The PDK used here is IHP SG13G2 with a modified .lib file: the timing, capacitance and power values were changed, while the .lef, .gds and wire RC files are unchanged. All results below are for the modified .lib, and differ from what the original PDK gives.

## src/rtl/irq_stim_pkg.sv

```systemverilog
// Shared types and reset defaults for the interrupt stimulus generator.
package irq_stim_pkg;

   // Per-channel pulse FSM states.
   typedef enum logic [1:0] {
      IDLE   = 2'd0,
      ACTIVE = 2'd1,
      GAP    = 2'd2
   } irq_state_e;

   // Default parameter values of irq_stim_gen.
   localparam int unsigned IRQ_DEF_NUM_CH    = 4;
   localparam int unsigned IRQ_DEF_ADDR_W    = 32;
   localparam int unsigned IRQ_DEF_LEN_W     = 8;
   localparam int unsigned IRQ_DEF_CNT_W     = 4;
   localparam logic [31:0] IRQ_DEF_TRIG_ADDR = 32'h0000_3018;
   localparam int unsigned IRQ_DEF_PULSE_LEN = 6;
   localparam int unsigned IRQ_DEF_MAX_FIRES = 1;

   // One channel's configuration at the default field widths.
   typedef struct packed {
      logic                      en;
      logic [IRQ_DEF_ADDR_W-1:0] trig_addr;
      logic [IRQ_DEF_LEN_W-1:0]  pulse_len;
      logic [IRQ_DEF_CNT_W-1:0]  max_fires;
   } irq_cfg_t;

endpackage

```

## src/rtl/irq_stim_chan.sv

```systemverilog
// One interrupt stimulus channel: config registers, pulse FSM, fire counter.
// Optional macro IRQ_STIM_ACK_EN adds an acknowledge input that ends a pulse
// early and lets pulse_len=0 mean "hold until acknowledged".
module irq_stim_chan
   import irq_stim_pkg::*;
#(
   parameter int unsigned       ADDR_W   = IRQ_DEF_ADDR_W,
   parameter int unsigned       LEN_W    = IRQ_DEF_LEN_W,
   parameter int unsigned       CNT_W    = IRQ_DEF_CNT_W,
   parameter bit                RST_EN   = 1'b0,
   parameter logic [ADDR_W-1:0] RST_TRIG = ADDR_W'(IRQ_DEF_TRIG_ADDR),
   parameter logic [LEN_W-1:0]  RST_LEN  = LEN_W'(IRQ_DEF_PULSE_LEN),
   parameter logic [CNT_W-1:0]  RST_MAX  = CNT_W'(IRQ_DEF_MAX_FIRES)
) (
   input  logic              clk,
   input  logic              reset,
   input  logic [ADDR_W-1:0] addr,
   input  logic              wr,
   input  logic              wr_en,
   input  logic [ADDR_W-1:0] wr_trig_addr,
   input  logic [LEN_W-1:0]  wr_pulse_len,
   input  logic [CNT_W-1:0]  wr_max_fires,
`ifdef IRQ_STIM_ACK_EN
   input  logic              ack,
`endif
   output logic              irq_next,
   output logic              irq,
   output logic              pending
);

   irq_state_e        state_q, state_d;
   logic              en_q, en_d;
   logic [ADDR_W-1:0] trig_q, trig_d;
   logic [LEN_W-1:0]  len_q, len_d;
   logic [CNT_W-1:0]  max_q, max_d;
   logic [LEN_W-1:0]  cnt_q, cnt_d;
   logic [CNT_W-1:0]  fires_q, fires_d;
   logic              pending_q, pending_d;
   logic              irq_q, irq_d;

   logic              exhausted;
   logic              match;
   logic              refire;
   logic              pulse_end;
   logic [LEN_W-1:0]  cnt_load;
   logic [CNT_W-1:0]  fires_inc;

   // Trigger qualification and the values loaded when a pulse starts.
   always_comb begin
      exhausted = (max_q != '0) && (fires_q == max_q);
      match     = en_q && (addr == trig_q) && !exhausted;
      // A trigger arriving during GAP is folded into the GAP decision.
      refire    = (pending_q || match) && !exhausted;
      cnt_load  = (len_q == '0) ? '0 : len_q - LEN_W'(1);
      // Unlimited channels stop counting at all-ones rather than wrapping.
      fires_inc = (fires_q == '1) ? fires_q : fires_q + CNT_W'(1);
`ifdef IRQ_STIM_ACK_EN
      // pulse_len=0 disables the count timeout; only ack ends the pulse.
      pulse_end = ack || ((cnt_q == '0) && (len_q != '0));
`else
      pulse_end = (cnt_q == '0);
`endif
   end

   // FSM state register.
   always_ff @(posedge clk or posedge reset) begin
      if (reset) state_q <= IDLE;
      else       state_q <= state_d;
   end

   // FSM next-state logic; a config write always parks the channel in IDLE.
   always_comb begin
      state_d = state_q;
      if (wr) begin
         state_d = IDLE;
      end else begin
         case (state_q)
            IDLE:    if (match)     state_d = ACTIVE;
            ACTIVE:  if (pulse_end) state_d = GAP;
            GAP:     state_d = refire ? ACTIVE : IDLE;
            default: state_d = IDLE;
         endcase
      end
   end

   // FSM outputs and datapath next values (config, counters, pending, irq).
   always_comb begin
      en_d      = en_q;
      trig_d    = trig_q;
      len_d     = len_q;
      max_d     = max_q;
      cnt_d     = cnt_q;
      fires_d   = fires_q;
      pending_d = pending_q;
      irq_d     = irq_q;
      if (wr) begin
         en_d      = wr_en;
         trig_d    = wr_trig_addr;
         len_d     = wr_pulse_len;
         max_d     = wr_max_fires;
         cnt_d     = '0;
         fires_d   = '0;
         pending_d = 1'b0;
         irq_d     = 1'b0;
      end else begin
         case (state_q)
            IDLE: begin
               if (match) begin
                  irq_d   = 1'b1;
                  cnt_d   = cnt_load;
                  fires_d = fires_inc;
               end
            end
            ACTIVE: begin
               // One slot only: a match with pending already set is dropped.
               if (match) pending_d = 1'b1;
               if (pulse_end)          irq_d = 1'b0;
               else if (cnt_q != '0)   cnt_d = cnt_q - LEN_W'(1);
            end
            GAP: begin
               pending_d = 1'b0;
               if (refire) begin
                  irq_d   = 1'b1;
                  cnt_d   = cnt_load;
                  fires_d = fires_inc;
               end
            end
            default: begin
               irq_d     = 1'b0;
               pending_d = 1'b0;
            end
         endcase
      end
   end

   // Channel registers; reset restores the default configuration.
   always_ff @(posedge clk or posedge reset) begin
      if (reset) begin
         en_q      <= RST_EN;
         trig_q    <= RST_TRIG;
         len_q     <= RST_LEN;
         max_q     <= RST_MAX;
         cnt_q     <= '0;
         fires_q   <= '0;
         pending_q <= 1'b0;
         irq_q     <= 1'b0;
      end else begin
         en_q      <= en_d;
         trig_q    <= trig_d;
         len_q     <= len_d;
         max_q     <= max_d;
         cnt_q     <= cnt_d;
         fires_q   <= fires_d;
         pending_q <= pending_d;
         irq_q     <= irq_d;
      end
   end

   assign irq_next = irq_d;
   assign irq      = irq_q;
   assign pending  = pending_q;

endmodule

```

## src/rtl/irq_stim_gen.sv

```systemverilog
// Multi-channel interrupt stimulus generator: watches the CPU PC bus and
// pulses a channel's interrupt line when the PC hits its trigger address.
// Optional macro IRQ_STIM_ACK_EN adds the irq_ack input (early pulse end and
// hold-until-ack for pulse_len=0).
module irq_stim_gen
   import irq_stim_pkg::*;
#(
   parameter int unsigned       NUM_CH        = IRQ_DEF_NUM_CH,
   parameter int unsigned       ADDR_W        = IRQ_DEF_ADDR_W,
   parameter int unsigned       LEN_W         = IRQ_DEF_LEN_W,
   parameter int unsigned       CNT_W         = IRQ_DEF_CNT_W,
   parameter logic [ADDR_W-1:0] DEF_TRIG_ADDR = ADDR_W'(IRQ_DEF_TRIG_ADDR),
   parameter int unsigned       DEF_PULSE_LEN = IRQ_DEF_PULSE_LEN,
   parameter int unsigned       DEF_MAX_FIRES = IRQ_DEF_MAX_FIRES,
   localparam int unsigned      SEL_W         = (NUM_CH > 1) ? $clog2(NUM_CH) : 1
) (
   input  logic              clk,
   input  logic              reset,
   input  logic [ADDR_W-1:0] addr,
   input  logic              cfg_we,
   input  logic [SEL_W-1:0]  cfg_sel,
   input  logic              cfg_en,
   input  logic [ADDR_W-1:0] cfg_trig_addr,
   input  logic [LEN_W-1:0]  cfg_pulse_len,
   input  logic [CNT_W-1:0]  cfg_max_fires,
`ifdef IRQ_STIM_ACK_EN
   input  logic [NUM_CH-1:0] irq_ack,
`endif
   output logic [NUM_CH-1:0] irq_out,
   output logic              irq_any,
   output logic [NUM_CH-1:0] pending
);

   logic [NUM_CH-1:0] irq_next;
   logic              irq_any_q, irq_any_d;

   for (genvar i = 0; i < NUM_CH; i++) begin : g_ch
      // Selects that decode to no channel simply write nothing.
      logic wr;
      assign wr = cfg_we && (cfg_sel == SEL_W'(i));

      irq_stim_chan #(
         .ADDR_W   (ADDR_W),
         .LEN_W    (LEN_W),
         .CNT_W    (CNT_W),
         .RST_EN   (i == 0),
         .RST_TRIG (DEF_TRIG_ADDR),
         .RST_LEN  (LEN_W'(DEF_PULSE_LEN)),
         .RST_MAX  (CNT_W'(DEF_MAX_FIRES))
      ) u_chan (
         .clk          (clk),
         .reset        (reset),
         .addr         (addr),
         .wr           (wr),
         .wr_en        (cfg_en),
         .wr_trig_addr (cfg_trig_addr),
         .wr_pulse_len (cfg_pulse_len),
         .wr_max_fires (cfg_max_fires),
`ifdef IRQ_STIM_ACK_EN
         .ack          (irq_ack[i]),
`endif
         .irq_next     (irq_next[i]),
         .irq          (irq_out[i]),
         .pending      (pending[i])
      );
   end

   // Summary line built from next-state values so it lines up with irq_out.
   always_comb begin
      irq_any_d = |irq_next;
   end

   // Summary line register.
   always_ff @(posedge clk or posedge reset) begin
      if (reset) irq_any_q <= 1'b0;
      else       irq_any_q <= irq_any_d;
   end

   assign irq_any = irq_any_q;

endmodule

```

## config.mk

```make
export PLATFORM = ihp-sg13g2
export DESIGN_NAME = irq_stim_gen
export DESIGN_NICKNAME = d
export VERILOG_FILES = /design/src/rtl/irq_stim_pkg.sv /design/src/rtl/irq_stim_chan.sv /design/src/rtl/irq_stim_gen.sv
export SDC_FILE = /design/constraint.sdc
export NUM_CORES = 1
export LEC_CHECK = 0
export ABC_AREA = 1
export BUFFER_PORTS_ARGS = -buffer_cell sg13g2_buf_2
export CAP_MARGIN = 5
export CORE_UTILIZATION = 45
export DETAILED_ROUTE_END_ITERATION = 6
export GPL_TIMING_DRIVEN = 0
export LIB_FILES = /design/modified/sg13g2_stdcell_typ_1p20V_25C.lib
export PLACE_DENSITY = 0.65
export SKIP_LAST_GASP = 1
export SYNTH_ARGS = -nofsm -noshare
export SYNTH_HDL_FRONTEND = slang
export SYNTH_SLANG_ARGS = --single-unit
```

## constraint.sdc

```tcl
create_clock -name clk -period 8.97 [get_ports clk]
set_input_delay 1.794 -clock clk [delete_from_list [all_inputs] [get_ports clk]]
set_output_delay 1.794 -clock clk [all_outputs]
set_load 0.1 [all_outputs]
```

## ihp-sg13g2_excerpts/config.mk

```make
# Excerpt of ihp-sg13g2/config.mk
# A value set with ?= is a default, which the design's own settings replace.
export DONT_USE_CELLS += \
sg13g2_lgcp_1 \
sg13g2_sighold \
sg13g2_slgcp_1 \
sg13g2_dfrbp_2
export CORE_MARGIN ?= 17.5
export PLACE_DENSITY ?= 0.65
export MIN_ROUTING_LAYER    ?= Metal2
export MAX_ROUTING_LAYER    ?= Metal5
```

## ihp-sg13g2_excerpts/tech.lef

```lef
# Excerpt of ihp-sg13g2/lef/sg13g2_tech.lef
LAYER Metal2
  TYPE ROUTING ;
  DIRECTION VERTICAL ;
  PITCH 0.48 ;
  WIDTH 0.20 ;
END Metal2
LAYER Metal3
  TYPE ROUTING ;
  DIRECTION HORIZONTAL ;
  PITCH 0.42 ;
  WIDTH 0.20 ;
END Metal3
LAYER Metal4
  TYPE ROUTING ;
  DIRECTION VERTICAL ;
  PITCH 0.48 ;
  WIDTH 0.20 ;
END Metal4
LAYER Metal5
  TYPE ROUTING ;
  DIRECTION HORIZONTAL ;
  PITCH 0.42 ;
  WIDTH 0.20 ;
END Metal5
# Excerpt of ihp-sg13g2/lef/sg13g2_stdcell.lef
SITE CoreSite
  CLASS CORE ;
  SIZE 0.48 BY 3.78 ;
END CoreSite
```

## ihp-sg13g2_excerpts/setRC.tcl

```tcl
# Excerpt of ihp-sg13g2/setRC.tcl
# kohm/um and pF/um, for estimates until the routed wires are extracted.
set_layer_rc -layer Metal2 -resistance 2.53519E-03 -capacitance 1.69121E-04
set_layer_rc -layer Metal3 -resistance 1.54329E-03 -capacitance 1.82832E-04
set_layer_rc -layer Metal4 -resistance 6.31424E-04 -capacitance 1.66454E-04
set_layer_rc -layer Metal5 -resistance 6.84051E-04 -capacitance 8.57431E-05
set_wire_rc -signal -resistance 2.07259E-03 -capacitance 1.73072E-04
set_wire_rc -clock -resistance 2.48603E-03 -capacitance 1.44812E-04
```

## ihp-sg13g2_excerpts/modified/cells.lib

```liberty
/* Modified .lib (not the original IHP SG13G2 values) */
/* An excerpt, not the whole library; the values are the modified ones that the flow read. It holds,
   for a selection of cell families, the type with the most instances after synthesis of run 1. Some
   cells of the worst setup path after synthesis of run 1 are included. Delay tables are given for
   some arcs of that path, cut to the rows and columns near its slews and loads. Where several
   tables fit an arc's edges, the slowest sets its delay; tables that set no delay on this path are
   left out. Further tables are examples, with their first few index points only. Everything else is
   left out. */
/* /design/modified/sg13g2_stdcell_typ_1p20V_25C.lib (modified) */
library (sg13g2_stdcell_typ_1p20V_25C) {
  delay_model : table_lookup;
  capacitive_load_unit (1,pf);
  leakage_power_unit : "1pW";
  time_unit : "1ns";
  voltage_unit : "1V";
  nom_voltage : 1.2;
  power_lut_template (POWER_7x7ds1) {
    variable_1 : input_transition_time;
    variable_2 : total_output_net_capacitance;
  }
  lu_table_template (TIMING_DELAY_7x7ds1) {
    variable_1 : input_net_transition;
    variable_2 : total_output_net_capacitance;
  }
  power_lut_template (passive_POWER_7x1ds1) {
    variable_1 : input_transition_time;
  }
  cell (sg13g2_a21oi_1) {
    area : 9.072;
    cell_leakage_power : 131.649;
    pin (Y) {
      direction : "output";
      function : "!((A1*A2)+B1)";
      timing () {
        related_pin : "A1";
        timing_sense : negative_unate;
        timing_type : combinational;
        cell_rise (TIMING_DELAY_7x7ds1) {
          index_1 ("0.0186, 0.0966");
          index_2 ("0.001, 0.0234, 0.039");
          values ( \
            "0.0492557, 0.187638, 0.282173", \
            "0.0762802, 0.22172, 0.3167" \
          );
        }
      }
    }
    pin (A1) {
      direction : "input";
      capacitance : 0.00379754;
    }
    pin (A2) {
      direction : "input";
      capacitance : 0.00384236;
    }
    pin (B1) {
      direction : "input";
      capacitance : 0.00362665;
    }
  }
  cell (sg13g2_and2_1) {
    area : 9.072;
    cell_leakage_power : 149.995;
    pin (X) {
      direction : "output";
      function : "(A*B)";
      timing () {
        related_pin : "A";
        timing_sense : positive_unate;
        timing_type : combinational;
        cell_rise (TIMING_DELAY_7x7ds1) {
          index_1 ("0.0186, 0.0966");
          index_2 ("0.001, 0.0234, 0.039");
          values ( \
            "0.0510491, 0.104013, 0.137664", \
            "0.0758351, 0.129549, 0.163141" \
          );
        }
      }
    }
    pin (A) {
      direction : "input";
      capacitance : 0.00310192;
    }
    pin (B) {
      direction : "input";
      capacitance : 0.00309407;
    }
  }
  cell (sg13g2_buf_1) {
    area : 7.2576;
    cell_leakage_power : 87.1504;
    pin (X) {
      direction : "output";
      function : "A";
    }
    pin (A) {
      direction : "input";
      capacitance : 0.00233129;
    }
  }
  cell (sg13g2_buf_8) {
    area : 23.5872;
    pin (X) {
      direction : "output";
      function : "A";
      timing () {
        related_pin : "A";
        timing_sense : positive_unate;
        timing_type : combinational;
        cell_fall (TIMING_DELAY_7x7ds1) {
          index_1 ("0.0186, 0.0966, 0.174");
          index_2 ("0.001, 0.1872, 0.312");
          values ( \
            "0.0346724, 0.0707212, 0.0903661", \
            "0.0551089, 0.0918231, 0.111501", \
            "0.0687154, 0.10662, 0.126306" \
          );
        }
      }
    }
    pin (A) {
      direction : "input";
      capacitance : 0.00882275;
    }
  }
  cell (sg13g2_dfrbpq_1) {
    area : 48.9888;
    cell_leakage_power : 403.308;
    pin (Q) {
      direction : "output";
      function : "IQ";
      timing () {
        related_pin : "CLK";
        timing_sense : non_unate;
        timing_type : rising_edge;
        cell_rise (TIMING_DELAY_7x7ds1) {
          index_1 ("0.0186, 0.0966");
          index_2 ("0.001, 0.0234");
          values ( \
            "0.126613, 0.17946", \
            "0.157045, 0.210359" \
          );
        }
      }
    }
    pin (CLK) {
      direction : "input";
      capacitance : 0.00335131;
      internal_power () {
        rise_power (passive_POWER_7x1ds1) {
          index_1 ("0.0186, 0.0966, 0.174");
          values ( \
            "0.019111, 0.0184427, 0.0184883" \
          );
        }
      }
    }
    pin (D) {
      direction : "input";
      capacitance : 0.00171774;
    }
    pin (RESET_B) {
      direction : "input";
      capacitance : 0.00615486;
    }
    ff (IQ,IQN) {
      clear : "RESET_B'";
      clocked_on : "CLK";
      next_state : "D";
    }
  }
  cell (sg13g2_inv_1) {
    area : 5.4432;
    cell_leakage_power : 52.9227;
    pin (Y) {
      direction : "output";
      function : "!(A)";
      timing () {
        related_pin : "A";
        timing_sense : negative_unate;
        timing_type : combinational;
        cell_rise (TIMING_DELAY_7x7ds1) {
          index_1 ("0.0186, 0.0966, 0.174");
          index_2 ("0.001, 0.0234, 0.039");
          values ( \
            "0.0187139, 0.0772562, 0.116605", \
            "0.0362484, 0.115915, 0.156831", \
            "0.045008, 0.146537, 0.192226" \
          );
        }
      }
    }
    pin (A) {
      direction : "input";
      capacitance : 0.00341227;
    }
  }
  cell (sg13g2_nand2_1) {
    area : 7.2576;
    cell_leakage_power : 54.4346;
    pin (Y) {
      direction : "output";
      function : "!(A*B)";
      timing () {
        related_pin : "B";
        timing_sense : negative_unate;
        timing_type : combinational;
        cell_fall (TIMING_DELAY_7x7ds1) {
          index_1 ("0.0186, 0.0966, 0.174");
          index_2 ("0.001, 0.0234, 0.039");
          values ( \
            "0.0234908, 0.0858773, 0.128546", \
            "0.0399952, 0.11059, 0.153784", \
            "0.0495607, 0.131561, 0.176881" \
          );
        }
      }
      internal_power () {
        related_pin : "B";
        rise_power (POWER_7x7ds1) {
          index_1 ("0.0186, 0.0966, 0.174");
          index_2 ("0.001, 0.0234, 0.039");
          values ( \
            "0.00210997, 0.00226955, 0.00224286", \
            "0.00194495, 0.00212231, 0.00212793", \
            "0.00207079, 0.0020556, 0.00209574" \
          );
        }
      }
    }
    pin (A) {
      direction : "input";
      capacitance : 0.00424232;
    }
    pin (B) {
      direction : "input";
      capacitance : 0.00437784;
    }
  }
  cell (sg13g2_nand3_1) {
    area : 9.072;
    pin (Y) {
      direction : "output";
      function : "!(A*B*C)";
      timing () {
        related_pin : "B";
        timing_sense : negative_unate;
        timing_type : combinational;
        cell_fall (TIMING_DELAY_7x7ds1) {
          index_1 ("0.0186, 0.0966, 0.174");
          index_2 ("0.001, 0.0234");
          values ( \
            "0.0357209, 0.126391", \
            "0.0531316, 0.149454", \
            "0.0646127, 0.170589" \
          );
        }
      }
    }
    pin (A) {
      direction : "input";
      capacitance : 0.00423326;
    }
    pin (B) {
      direction : "input";
      capacitance : 0.00442395;
    }
    pin (C) {
      direction : "input";
      capacitance : 0.00437938;
    }
  }
  cell (sg13g2_nor2_1) {
    area : 7.2576;
    cell_leakage_power : 115.264;
    pin (Y) {
      direction : "output";
      function : "!(A+B)";
      timing () {
        related_pin : "A";
        timing_sense : negative_unate;
        timing_type : combinational;
        cell_rise (TIMING_DELAY_7x7ds1) {
          index_1 ("0.0186, 0.0966");
          index_2 ("0.001, 0.0234");
          values ( \
            "0.0310414, 0.127959", \
            "0.0485518, 0.15099" \
          );
        }
      }
    }
    pin (A) {
      direction : "input";
      capacitance : 0.00361841;
    }
    pin (B) {
      direction : "input";
      capacitance : 0.00347368;
    }
  }
  cell (sg13g2_o21ai_1) {
    area : 9.072;
    cell_leakage_power : 111.443;
    pin (Y) {
      direction : "output";
      function : "!((A1+A2)*B1)";
      timing () {
        related_pin : "A1";
        timing_sense : negative_unate;
        timing_type : combinational;
        cell_rise (TIMING_DELAY_7x7ds1) {
          index_1 ("0.0186, 0.0966, 0.174");
          index_2 ("0.001, 0.0234");
          values ( \
            "0.0441154, 0.147594", \
            "0.0629299, 0.168981", \
            "0.0751634, 0.187285" \
          );
        }
      }
      internal_power () {
        related_pin : "B1";
        rise_power (POWER_7x7ds1) {
          index_1 ("0.0186, 0.0966, 0.174");
          index_2 ("0.001, 0.0234, 0.039");
          values ( \
            "0.00191602, 0.00249704, 0.00248842", \
            "0.0017425, 0.00223001, 0.0022741", \
            "0.00191025, 0.00206635, 0.00222062" \
          );
        }
      }
    }
    pin (A1) {
      direction : "input";
      capacitance : 0.00411329;
    }
    pin (A2) {
      direction : "input";
      capacitance : 0.00407553;
    }
    pin (B1) {
      direction : "input";
      capacitance : 0.00391575;
    }
  }
  cell (sg13g2_or2_1) {
    area : 9.072;
    cell_leakage_power : 93.0649;
    pin (X) {
      direction : "output";
      function : "(A+B)";
      timing () {
        related_pin : "A";
        timing_sense : positive_unate;
        timing_type : combinational;
        cell_rise (TIMING_DELAY_7x7ds1) {
          index_1 ("0.0186, 0.0966");
          index_2 ("0.001, 0.0234");
          values ( \
            "0.0434024, 0.0942026", \
            "0.0720184, 0.123222" \
          );
        }
      }
    }
    pin (A) {
      direction : "input";
      capacitance : 0.00333281;
    }
    pin (B) {
      direction : "input";
      capacitance : 0.00310111;
    }
  }
  cell (sg13g2_xnor2_1) {
    area : 14.5152;
    cell_leakage_power : 231.773;
    pin (Y) {
      direction : "output";
      function : "!(A^B)";
    }
    pin (A) {
      direction : "input";
      capacitance : 0.00607153;
    }
    pin (B) {
      direction : "input";
      capacitance : 0.00549537;
    }
  }
  cell (sg13g2_xor2_1) {
    area : 14.5152;
    pin (X) {
      direction : "output";
      function : "(A^B)";
      timing () {
        related_pin : "B";
        timing_sense : positive_unate;
        timing_type : combinational;
        when : "!A";
        cell_rise (TIMING_DELAY_7x7ds1) {
          index_1 ("0.0186, 0.0966");
          index_2 ("0.001, 0.0234");
          values ( \
            "0.0606356, 0.164711", \
            "0.0860026, 0.191837" \
          );
        }
      }
    }
    pin (A) {
      direction : "input";
      capacitance : 0.00620489;
    }
    pin (B) {
      direction : "input";
      capacitance : 0.00554646;
    }
  }
}
```

# results with the modified .lib
Use of the excerpt's cells after synthesis of run 1
{"cell_type": "nand2_1", "n": 416, "area_um2": 3019.2}
{"cell_type": "o21ai_1", "n": 271, "area_um2": 2458.5}
{"cell_type": "dfrbpq_1", "n": 245, "area_um2": 12002.3}
{"cell_type": "nor2_1", "n": 236, "area_um2": 1712.8}
{"cell_type": "inv_1", "n": 118, "area_um2": 642.3}
{"cell_type": "xnor2_1", "n": 60, "area_um2": 870.9}
{"cell_type": "buf_1", "n": 55, "area_um2": 399.2}
{"cell_type": "nand3_1", "n": 52, "area_um2": 471.7}
{"cell_type": "xor2_1", "n": 33, "area_um2": 479.0}
{"cell_type": "and2_1", "n": 15, "area_um2": 136.1}
{"cell_type": "a21oi_1", "n": 11, "area_um2": 99.8}
{"cell_type": "buf_8", "n": 5, "area_um2": 117.9}
{"cell_type": "or2_1", "n": 2, "area_um2": 18.1}
{"cell_type": "other types (16)", "n": 230, "area_um2": 2333.3}
{"cell_type": "total", "n": 1749, "area_um2": 24761.1}

Worst setup path after synthesis of run 1, arc by arc
No wires, ideal clock.
{"block": "synth_path_start", "path_kind": "input to register", "port_arrival_ns": 1.7940}
{"cell_type": "buf_2", "arc": "A to X", "edges": "rise to rise", "input_transition_ns": 0.0000, "fanout": 5, "output_load_pF": 0.0253, "arc_delay_ns": 0.0463, "out_arrival_ns": 1.8403}
{"cell_type": "xor2_1", "arc": "B to X", "edges": "rise to rise", "input_transition_ns": 0.0340, "fanout": 1, "output_load_pF": 0.0046, "arc_delay_ns": 0.0822, "out_arrival_ns": 1.9225}
{"cell_type": "nand2_1", "arc": "B to Y", "edges": "rise to fall", "input_transition_ns": 0.0545, "fanout": 1, "output_load_pF": 0.0036, "arc_delay_ns": 0.0389, "out_arrival_ns": 1.9614}
{"cell_type": "nor2_1", "arc": "A to Y", "edges": "fall to rise", "input_transition_ns": 0.0265, "fanout": 1, "output_load_pF": 0.0043, "arc_delay_ns": 0.0472, "out_arrival_ns": 2.0086}
{"cell_type": "nand2_1", "arc": "A to Y", "edges": "rise to fall", "input_transition_ns": 0.0406, "fanout": 1, "output_load_pF": 0.0034, "arc_delay_ns": 0.0316, "out_arrival_ns": 2.0403}
{"cell_type": "nor2b_1", "arc": "A to Y", "edges": "fall to rise", "input_transition_ns": 0.0241, "fanout": 1, "output_load_pF": 0.0046, "arc_delay_ns": 0.0431, "out_arrival_ns": 2.0834}
{"cell_type": "nand3_1", "arc": "B to Y", "edges": "rise to fall", "input_transition_ns": 0.0425, "fanout": 5, "output_load_pF": 0.0206, "arc_delay_ns": 0.1218, "out_arrival_ns": 2.2052}
{"cell_type": "nand3_1", "arc": "A to Y", "edges": "fall to rise", "input_transition_ns": 0.1271, "fanout": 1, "output_load_pF": 0.0084, "arc_delay_ns": 0.0564, "out_arrival_ns": 2.2615}
{"cell_type": "nand2_2", "arc": "A to Y", "edges": "rise to fall", "input_transition_ns": 0.0451, "fanout": 7, "output_load_pF": 0.0338, "arc_delay_ns": 0.0750, "out_arrival_ns": 2.3365}
{"cell_type": "buf_8", "arc": "A to X", "edges": "fall to fall", "input_transition_ns": 0.0749, "fanout": 10, "output_load_pF": 0.0482, "arc_delay_ns": 0.0587, "out_arrival_ns": 2.3952}
{"cell_type": "o21ai_1", "arc": "A1 to Y", "edges": "fall to rise", "input_transition_ns": 0.0193, "fanout": 1, "output_load_pF": 0.0017, "arc_delay_ns": 0.0475, "out_arrival_ns": 2.4427}
{"block": "synth_path_end", "arrival_time_ns": 2.4427, "required_ns": 8.8720, "setup_slack_ns": 6.4292}

# results with the modified .lib
==> results of run 1 <==
area by class of cell:
class / count / share of cell area (%)
Buffer: 88 / 3.079
Inverter: 141 / 3.013
Timing Repair Buffer: 156 / 4.520
Multi-Input combinational cell: 1275 / 39.97
Sequential cell: 245 / 43.33
Clock buffer: 42 / 6.092
worst max-delay path, stage by stage:
cell	delay, ns
buf_4	0.05
xnor2_1	0.15
nand2_1	0.06
nor2_1	0.07
nand2_1	0.04
nor2_1	0.15
nand3_1	0.24
nand3_1	0.08
nand2_2	0.10
buf_8	0.06
buf_1	0.08
o21ai_1	0.07
cells by family after synthesis:
group                  after synthesis  share of synthesized area (%)
buffers and inverters              229                          6.815
AND/OR/NAND/NOR                    897                          28.78
AO/OA/AOI/OAI                      285                          10.49
flip-flops                         245                          48.47
XOR/XNOR                            93                          5.452
layout by cell type (no fill, tap or decap), drive strengths merged:
master,count
nand2,435
buf,286
o21ai,271
nor2,253
dfrbpq,245
inv,141
xnor2,60
nor2b,54
nand3,52
nand2b,37
xor2,33
nor3,31
and2,15
a21oi,11
nand3b,6
and3,5
nand4,4
nor4,3
a21o,3
or2,2
power by group through the flow:
stage / clock [mW] / combinational, mW / sequential, mW
after CTS: 1.41 / 0.722 / 3.21
after floorplan: 0 / 0.551 / 3.24
after global placement: 0 / 0.689 / 3.28
after global routing: 1.45 / 0.798 / 3.23
after detailed placement: 0 / 0.718 / 3.22
final: 1.41 / 0.726 / 3.21
metrics by stage:
stage / std cells / total power [mW] / hold slack, ns / worst slack (ns) / cell area [µm²]
after floorplan: 1749 / 3.791 / 0.2072 / 2.596 / 24760
after global placement: 1815 / 3.966 / 0.2171 / 0.9588 / 25360
after detailed placement: 1905 / 3.939 / 0.2200 / 5.889 / 26010
after CTS: 1947 / 5.343 / 0.2237 / 6.059 / 27700
after global routing: 1947 / 5.478 / 0.2311 / 5.972 / 27700
final: 1947 / 5.349 / 0.2214 / 6.068 / 27700
registers in the layout (all words and copies together) (netlist names):
name,flops
g_ch.u_chan.pending,4
g_ch.u_chan.cnt_q,32
g_ch.u_chan.en_q,4
irq_any,1
g_ch.u_chan.trig_q,128
g_ch.u_chan.len_q,32
g_ch.u_chan.max_q,16
g_ch.u_chan.state_q,8
g_ch.u_chan.irq,4
g_ch.u_chan.fires_q,16
per-layer routing:
| layer | share of wire [%] | track usage, % | vias up | wire length [µm] |
|---|---|---|---|---|
| Metal1 | - | - | 6122 | - |
| Metal2 | 50 | 25.41 | 5596 | 29490 |
| Metal3 | 46 | 17.57 | 322 | 27140 |
| Metal4 | 3.8 | 0.1476 | 2 | 2250 |
| Metal5 | 0.017 | 0 | - | 10 |
final timing paths:
path | from | to
min in group asynchronous | reset | g_ch[3].u_chan.state_q[0]
max in group asynchronous | reset | g_ch[2].u_chan.trig_q[21]
max | addr[7] | g_ch[2].u_chan.cnt_q[2]
min reg2reg | g_ch[2].u_chan.cnt_q[7] | g_ch[2].u_chan.cnt_q[7]
max reg2reg | g_ch[2].u_chan.trig_q[7] | g_ch[2].u_chan.cnt_q[2]
min | g_ch[2].u_chan.cnt_q[7] | g_ch[2].u_chan.cnt_q[7]
==> results.md, run 1 <==
* Clock-pin slew on the worst setup and hold paths at 0.01 ns
* R2r setup slk at 7.60 ns
* Worst IR drop on VDD at 6388 µV
* Switching share of power at 16.99%
* Drc violations at 0
* Avg WL per Cell at 30.25 µm
* CP Capture Type: flip-flop
* Multi-input logic area at 0.01107 mm²
* Sinks on Clock Net at 245
* I/O pin count at 91
* Vias at 12,040
* Initial antenna violation count at 0
* Ant diodes at 0
* Post-CTS Setup Bufs at 0
* First-pass GRT wire length at 88,070 µm
* Root buffer cell: buf_8
* Seq/Total Area, Yosys at 48.47%
* Share of cells above drive strength 1 at 10.73%
* Worst Path Max Fanout at 8
* Clk pwr share at 26.3%
* Crit share post-route at 32.35%
* Via density per instance at 6.185
* Overall Global Routing Usage at 10.60%
* Fillers at 3,133
* Routed Wire Length at 58,900 µm
* Number of global-route vias before repair at 12,150
* Least-Margin Pin Slew at 0.3893 ns
* Worst EP arrival at 2.95 ns
* Startpoint Class: input pin
* Synth area leader: dfrbpq_1
* Pleak at 2124 nW
* Critical path class: in -> reg
* Yosys top cell area share at 48.47%
* Hold depth at 2
* Cts hold-fix bufs at 0
* Ys Warns at 1
* Post-synth net total at 1,831
* Clk buf depth at 3
* RSZ-0062 raised after global routing: false
* Count leader, synth: nand2_1
* Htree depth at 3
* Starting DRT DRC Count at 769
* Synth area leaders: dfrbpq_1, nand2_1, o21ai_1
* Setup Skew at 0.007068 ns
* Die height at 269.6 µm
* Synth unique cells at 29
* Sequential share of power at 60.1%
* Final HPWL DP at 47,450 µm
* Num CTS Buffers at 40
* Synth Flop Type: dfrbpq_1
* Post-Syn Area at 0.02476 mm²
* Initial Utilization at 45.84%
* Max Slew Vio Count at 0
* GRT overflow at 0
* Tapcells inserted at 0
* Pre-antenna DRT Iters at 5
* Largest net degree at the start of global routing at 9
* Hold crit path type: reg -> reg
* Sequential cell area at 0.01200 mm²
* Worst-Skew Late Latency at 0.15 ns
* Hold Fails Final Rpt at 0
* Die X at 269.6 µm
* Worst R2R Path Depth at 11
* NumNets Final at 2,029
* Peak Freq at 344.6 MHz
* Post-synth top cells: nand2_1, o21ai_1, dfrbpq_1
* Setup tns final at 0 ns
* Syn Area/Cell at 14.16 µm²
* Syn Inst Count at 1,749
* I/O Buffers at 66
* Period minus WS final at 2.902 ns
* Req. time, crit path at 9.02 ns
* Net switching power at 908.8 µW
* Core ar. at 0.05401 mm²
* Final Util at 51.29%
* Combinational power share at 13.6%
* Post_cts resized at 0
* Max-cap violation count at 0
* Internal Power at 4.438 mW
* GPL Wtd Cong at 0.4898
* Num rows at 61
* Outcome: finished clean
* Seq cells post-synth at 245
* Worst relative slew slack at 84.48%
* Max-fanout violation count at 0
* CTS tree: built
* Die area at 0.07267 mm²
* Antenna Nets Post-Route at 0
* # setup viols final at 0
* PD cells at 193.1 mW/mm²
* Synthesis-to-finish area growth at 11.87%
(Power assumes the default switching activity.)
==> run 2, diff against run 1 <==
==> constraint.sdc (replaced) <==
create_clock -name clk -period 2.89 [get_ports clk]
set_input_delay 0.578 -clock clk [delete_from_list [all_inputs] [get_ports clk]]
set_output_delay 0.578 -clock clk [all_outputs]
set_load 0.1 [all_outputs]
# results with the modified .lib
==> run 2 against run 1 <==
  * Largest power group unchanged
  * Utilization hardly changed
  * Clock-buffer cell count stayed put
  * Die area stayed put
  * Clock power grew to 3.1 times the previous value
  * Largest cell class unchanged
  * Critical path depth stayed put
  * Highest routed layer is now Metal4
  * Clock skew is 0.0020 ns lower
==> results.md, run 2 (same netlist as run 1, synthesis figures left out) <==
* Outcome: finished clean
* Drc violations at 0 (unchanged)
* I/O Buffers at 66 (unchanged)
* R2r setup slk at 1.50 ns (-6.10 ns)
* Pre-antenna DRT Iters at 4 (-1)
* Root buffer cell: buf_8
* Setup Skew at 0.005048 ns (-0.002020 ns)
* Largest register FFs at 128 (unchanged)
* Largest net degree at the start of global routing at 9 (unchanged)
* Die height at 269.6 µm (unchanged)
* Commonest non-fill, non-tap cell in the layout: nand2_1
* NumNets Final at 2,029 (unchanged)
* CP cell instances: buf_4 -> xnor2_1 -> nand2_1 -> nor2_1 -> nand2_1 -> nor2_1 -> nand3_1 -> nand3_1 -> nand2_2 -> buf_8 -> buf_1 -> o21ai_1
* Routed wl Metal3 at 27,360 µm (+0.78%)
* Antenna Nets Post-Route at 0 (unchanged)
* Largest reg by FF count: g_ch.u_chan.trig_q
* Cell area after layout at 0.02771 mm² (about the same)
* Starting DRT DRC Count at 701 (-8.8%)
* Worst IR drop on VDD at 15,240 µV (+140%)
* PD cells at 599.3 mW/mm² (+210%)
* Initial Utilization at 45.84% (unchanged)
* Cts hold-fix bufs at 0 (unchanged)
* Via density per instance at 6.176 (-0.15%)
* Clk buf depth at 3 (unchanged)
* Critical path class: in -> reg
* Post-CTS Setup Bufs at 0 (unchanged)
* Worst Path Max Fanout at 8 (unchanged)
* Routed Wire Length at 59,110 µm (+0.36%)
* Max-cap violation count at 0 (unchanged)
* Num CTS Buffers at 40 (unchanged)
* Hold Fails Final Rpt at 0 (unchanged)
* Hold crit path type: reg -> reg
* CTS tree: built
* Top Layer Used: Metal4
* Die area at 0.07267 mm² (unchanged)
* Worst-Skew Late Latency at 0.15 ns (about the same)
* Final HPWL DP at 47,480 µm (about the same)
* Number of global-route vias before repair at 12,040 (-0.95%)
* Period minus WS final at 1.698 ns
* RSZ-0062 raised after global routing: false
* Core ar. at 0.05401 mm² (unchanged)
* # setup viols final at 0 (unchanged)
* Crit share post-route at 58.77%
* Least-Margin Pin Slew at 0.3840 ns (-0.005220 ns)
* Setup tns final at 0 ns (unchanged)
* Worst relative slew slack at 84.68% (+0.21 points)
* Crit-path max cell delay at 0.25 ns (about the same)
* Metal2 Wirelength at 29,440 µm (-0.17%)
* Tapcells inserted at 0 (unchanged)
* Worst EP arrival at 1.75 ns (-1.20 ns)
* Pleak at 2120 nW (-0.16%)
* Ant diodes at 0 (unchanged)
* Share of cells above drive strength 1 at 10.79% (+0.051 points)
* First-pass GRT wire length at 87,630 µm (-0.50%)
* GRT overflow at 0 (unchanged)
* Die X at 269.6 µm (unchanged)
* Htree depth at 3 (unchanged)
* Req. time, crit path at 2.94 ns (-6.08 ns)
* Num rows at 61 (unchanged)
* GPL Wtd Cong at 0.5049 (+3.1%)
* Clock-pin slew on the worst setup and hold paths at 0.01 ns (about the same)
* Post_cts resized at 0 (unchanged)
* Max Slew Vio Count at 0 (unchanged)
* Peak Freq at 588.8 MHz
* Max-fanout violation count at 0 (unchanged)
* Avg WL per Cell at 30.36 µm (+0.36%)
* Biggest regs: g_ch.u_chan.trig_q: 128 flops, g_ch.u_chan.cnt_q: 32 flops, g_ch.u_chan.len_q: 32 flops
* CP max stage cell: nand3_1
* I/O pin count at 91 (unchanged)
* Metal4 wire len at 2309 µm (+2.6%)
* Synthesis-to-finish area growth at 11.89% (about the same)
* Commonest non-fill, non-tap cells in the layout: nand2_1, o21ai_1, dfrbpq_1
* Overall Global Routing Usage at 10.59% (-0.012 points)
* Placed Area at 0.02602 mm² (about the same)
* CP Capture Type: flip-flop
* Sinks on Clock Net at 245 (unchanged)
* Initial antenna violation count at 0 (unchanged)
* Fillers at 3,155 (+0.70%)
* Startpoint Class: input pin
* Vias at 12,020 (-0.15%)
run 2: routing by layer:
layer	up-vias	GRT usage, %
Metal1	6120	-
Metal2	5630	25.27
Metal3	274	17.58
Metal4	0	0.2184
Metal5	-	0
run 2: path summary, 6_finish.rpt:
path,cells after the start,startpoint,end
worst max-delay path,12,addr[7],g_ch[2].u_chan.cnt_q[3]
worst min-delay path,2,g_ch[1].u_chan.cnt_q[7],g_ch[1].u_chan.cnt_q[7]
worst max register to register,11,g_ch[2].u_chan.trig_q[7],g_ch[2].u_chan.cnt_q[3]
worst min register to register,2,g_ch[1].u_chan.cnt_q[7],g_ch[1].u_chan.cnt_q[7]
max in group asynchronous,7,reset,g_ch[1].u_chan.trig_q[23]
min in group asynchronous,4,reset,g_ch[3].u_chan.cnt_q[6]
run 2: critical path: cells and delay by family:
kind                   cells  cell delay, ns
AND/OR/NAND/NOR            7            0.74
XOR/XNOR                   1            0.15
buffers and inverters      3            0.19
AO/OA/AOI/OAI              1            0.08
run 2: power breakdown:
group	internal, mW	switching [mW]	total (mW)
combinational	0.953	1.30	2.25
clock	3.26	1.12	4.38
sequential	9.56	0.411	9.97
total	13.8	2.83	16.6
run 2: stage by stage:
stage | std cells | setup WS (ns) | hold WS (ns) | power, mW | utilization (%)
after floorplan | 1749 | 1.004 | 0.2072 | 11.65 | -
after global placement | 1815 | 0.4476 | 0.2172 | 12.15 | 46.96
after detailed placement | 1905 | 1.012 | 0.2201 | 12.23 | 48.17
after CTS | 1947 | 1.185 | 0.2237 | 16.59 | 51.30
after global routing | 1947 | 1.080 | 0.2322 | 17.01 | 51.30
final | 1947 | 1.192 | 0.2219 | 16.60 | 51.30
run 2: layout make-up:
type                            instances  area, µm²  share of cell area (%)
Timing Repair Buffer                  156       1252                   4.519
Sequential cell                       245      12000                   43.32
Multi-Input combinational cell       1275      11070                   39.96
Clock buffer                           42       1687                   6.090
Inverter                              141      840.1                   3.032
Buffer                                 88      852.8                   3.078
==> run 3, diff against run 2 <==
==> constraint.sdc (replaced) <==
create_clock -name clk -period 1.6 [get_ports clk]
set_input_delay 0.32 -clock clk [delete_from_list [all_inputs] [get_ports clk]]
set_output_delay 0.32 -clock clk [all_outputs]
set_load 0.1 [all_outputs]
# results with the modified .lib
==> run 3 against run 2 <==
  * Non-clock buffer count stayed put
  * Critical path depth unchanged
  * Hold slack worse by 0.0014 ns
  * Combinational power increased by 81%
  * Global-route usage fell by 0.052 points
  * Clock skew is 0.0021 ns higher
  * Clock power up 80%
  * Total power rose by 81%
  * Largest power group unchanged
==> results.md, run 3 (same netlist as run 1, synthesis figures left out) <==
* Core ar. at 0.05401 mm² (unchanged)
* Final HPWL DP at 47,410 µm (-0.15%)
* Max-fanout violation count at 0 (unchanged)
* Hold crit path type: reg -> reg
* Max-cap violation count at 0 (unchanged)
* Root buffer cell: buf_8
* Crit path from: addr[4]
* Avg WL per Cell at 30.26 µm (-0.33%)
* Synthesis-to-finish area growth at 11.92% (about the same)
* Die X at 269.6 µm (unchanged)
* Least-Margin Pin Slew at 0.4168 ns (+0.03274 ns)
* Final worst setup slack at 0.1781 ns (-1.014 ns)
* Critical path class: in -> reg
* GPL Wtd Cong at 0.5159 (+2.2%)
* Period minus WS final at 1.422 ns
* Share of cells above drive strength 1 at 10.79% (unchanged)
* Initial Utilization at 45.84% (unchanged)
* Metal4 Use GR at 0.3306% (+0.11 points)
* Metal2 Use GR at 25.13% (-0.15 points)
* Cts hold-fix bufs at 0 (unchanged)
* Number of global-route vias before repair at 12,130 (+0.77%)
* Worst-Skew Late Latency at 0.15 ns (about the same)
* Clock-pin slew on the worst setup and hold paths at 0.01 ns (about the same)
* # setup viols final at 0 (unchanged)
* Initial antenna violation count at 0 (unchanged)
* Gr busiest metal: Metal2
* First-pass GRT wire length at 87,270 µm (-0.41%)
* CP Capture Type: flip-flop
* Peak Freq at 703.3 MHz
* Tapcells inserted at 0 (unchanged)
* Pre-antenna DRT Iters at 5 (+1)
* Overall Global Routing Usage at 10.53% (-0.052 points)
* Routed Wire Length at 58,910 µm (-0.33%)
* Outcome: finished clean
* Worst Path Max Fanout at 8 (unchanged)
* Req. time, crit path at 1.65 ns (-1.29 ns)
* Setup Skew at 0.007127 ns (+0.002079 ns)
* Post-CTS Setup Bufs at 0 (unchanged)
* Largest net degree at the start of global routing at 9 (unchanged)
* Ant diodes at 0 (unchanged)
* Reg-to-Reg Start: g_ch[2].u_chan.trig_q[7]
* Worst relative slew slack at 83.38% (-1.3 points)
* I/O Buffers at 66 (unchanged)
* Largest reg by FF count: g_ch.u_chan.trig_q
* Num CTS Buffers at 40 (unchanged)
* Num rows at 61 (unchanged)
* Biggest regs: g_ch.u_chan.trig_q: 128 flops, g_ch.u_chan.cnt_q: 32 flops, g_ch.u_chan.len_q: 32 flops
* Worst slack, placed at -0.0005023 ns (-1.012 ns)
* Final Util at 51.31% (about the same)
* GRT overflow at 0 (unchanged)
* Max Slew Vio Count at 0 (unchanged)
* Die height at 269.6 µm (unchanged)
* Startpoint Class: input pin
* Starting DRT DRC Count at 714 (+1.9%)
* Die area at 0.07267 mm² (unchanged)
* I/O pin count at 91 (unchanged)
* Largest register FFs at 128 (unchanged)
* Htree depth at 3 (unchanged)
* Sinks on Clock Net at 245 (unchanged)
* CTS tree: built
* Vias at 12,060 (+0.28%)
* Worst EP arrival at 1.47 ns (-0.28 ns)
* Clk buf depth at 3 (unchanged)
* Hold_sp: g_ch[2].u_chan.cnt_q[7]
* Pleak at 2118 nW (about the same)
* Crit share post-route at 88.87%
* PD cells at 1082 mW/mm² (+81%)
* Commonest non-fill, non-tap cell in the layout: nand2_1
* Routing usage on Metal3 at 17.42% (-0.16 points)
* Commonest non-fill, non-tap cells in the layout: nand2_1, o21ai_1, dfrbpq_1
* RSZ-0062 raised after global routing: false
* Drc violations at 0 (unchanged)
* Antenna Nets Post-Route at 0 (unchanged)
* Worst IR drop on VDD at 13,450 µV (-12%)
* Via density per instance at 6.193 (+0.28%)
* Hold Fails Final Rpt at 0 (unchanged)
* Post_cts resized at 0 (unchanged)
* NumNets Final at 2,029 (unchanged)
-- run 3: metrics by stage --
stage          total power, mW  instances  cell area [µm²]  hold slack, ns    TNS [ns]
4_1_cts                  29.96       1947            27710          0.2236           0
3_5_place_dp             22.09       1905            26030          0.2182  -0.0005023
6_report                 29.98       1947            27710          0.2206           0
3_3_place_gp             21.91       1815            25370          0.2172           0
2_1_floorplan            21.01       1749            24770          0.2072           0
5_1_grt                  30.71       1947            27710          0.2351           0
-- run 3: per-layer routing --
metal	routed length [µm]	up-vias	part of all wire, %
Metal1	-	6133	-
Metal2	29010	5616	49
Metal5	0	-	0
Metal3	27460	309	47
Metal4	2439	0	4.1
-- run 3: cell type report --
| type | instances | area [µm²] |
|---|---|---|
| flip-flops and latches | 245 | 12000 |
| clock buffers | 42 | 1687 |
| fillers | 3164 | 26300 |
| plain buffers | 88 | 852.8 |
| inverters | 141 | 847.3 |
| multi-input cells | 1275 | 11070 |
| repair buffers | 156 | 1252 |
-- run 3: report_power, final --
part	internal (mW)	switching, mW
Sequential	17.3	0.752
Combinational	1.72	2.35
Clock	5.89	2.00
Total	24.9	5.10
-- run 3: path summary, 6_finish.rpt --
path | depth (start not counted) | slack, ns | to
setup / recovery | 12 | 0.18 | g_ch[2].u_chan.cnt_q[1]
hold / removal | 2 | 0.22 | g_ch[2].u_chan.cnt_q[7]
setup reg to reg | 11 | 0.23 | g_ch[2].u_chan.cnt_q[1]
hold reg to reg | 2 | 0.22 | g_ch[2].u_chan.cnt_q[7]
max in group asynchronous | 7 | 0.62 | g_ch[0].u_chan.max_q[1]
min in group asynchronous | 4 | 0.56 | g_ch[1].u_chan.fires_q[2]
-- run 3: worst max-delay path, cell delays in order --
cell     delay, ns
buf_2         0.05
xor2_1        0.10
nand2_1       0.10
nor2_1        0.06
nand2_1       0.04
nor2_1        0.15
nand3_1       0.24
nand3_1       0.08
nand2_2       0.10
buf_8         0.06
buf_1         0.08
o21ai_1       0.08
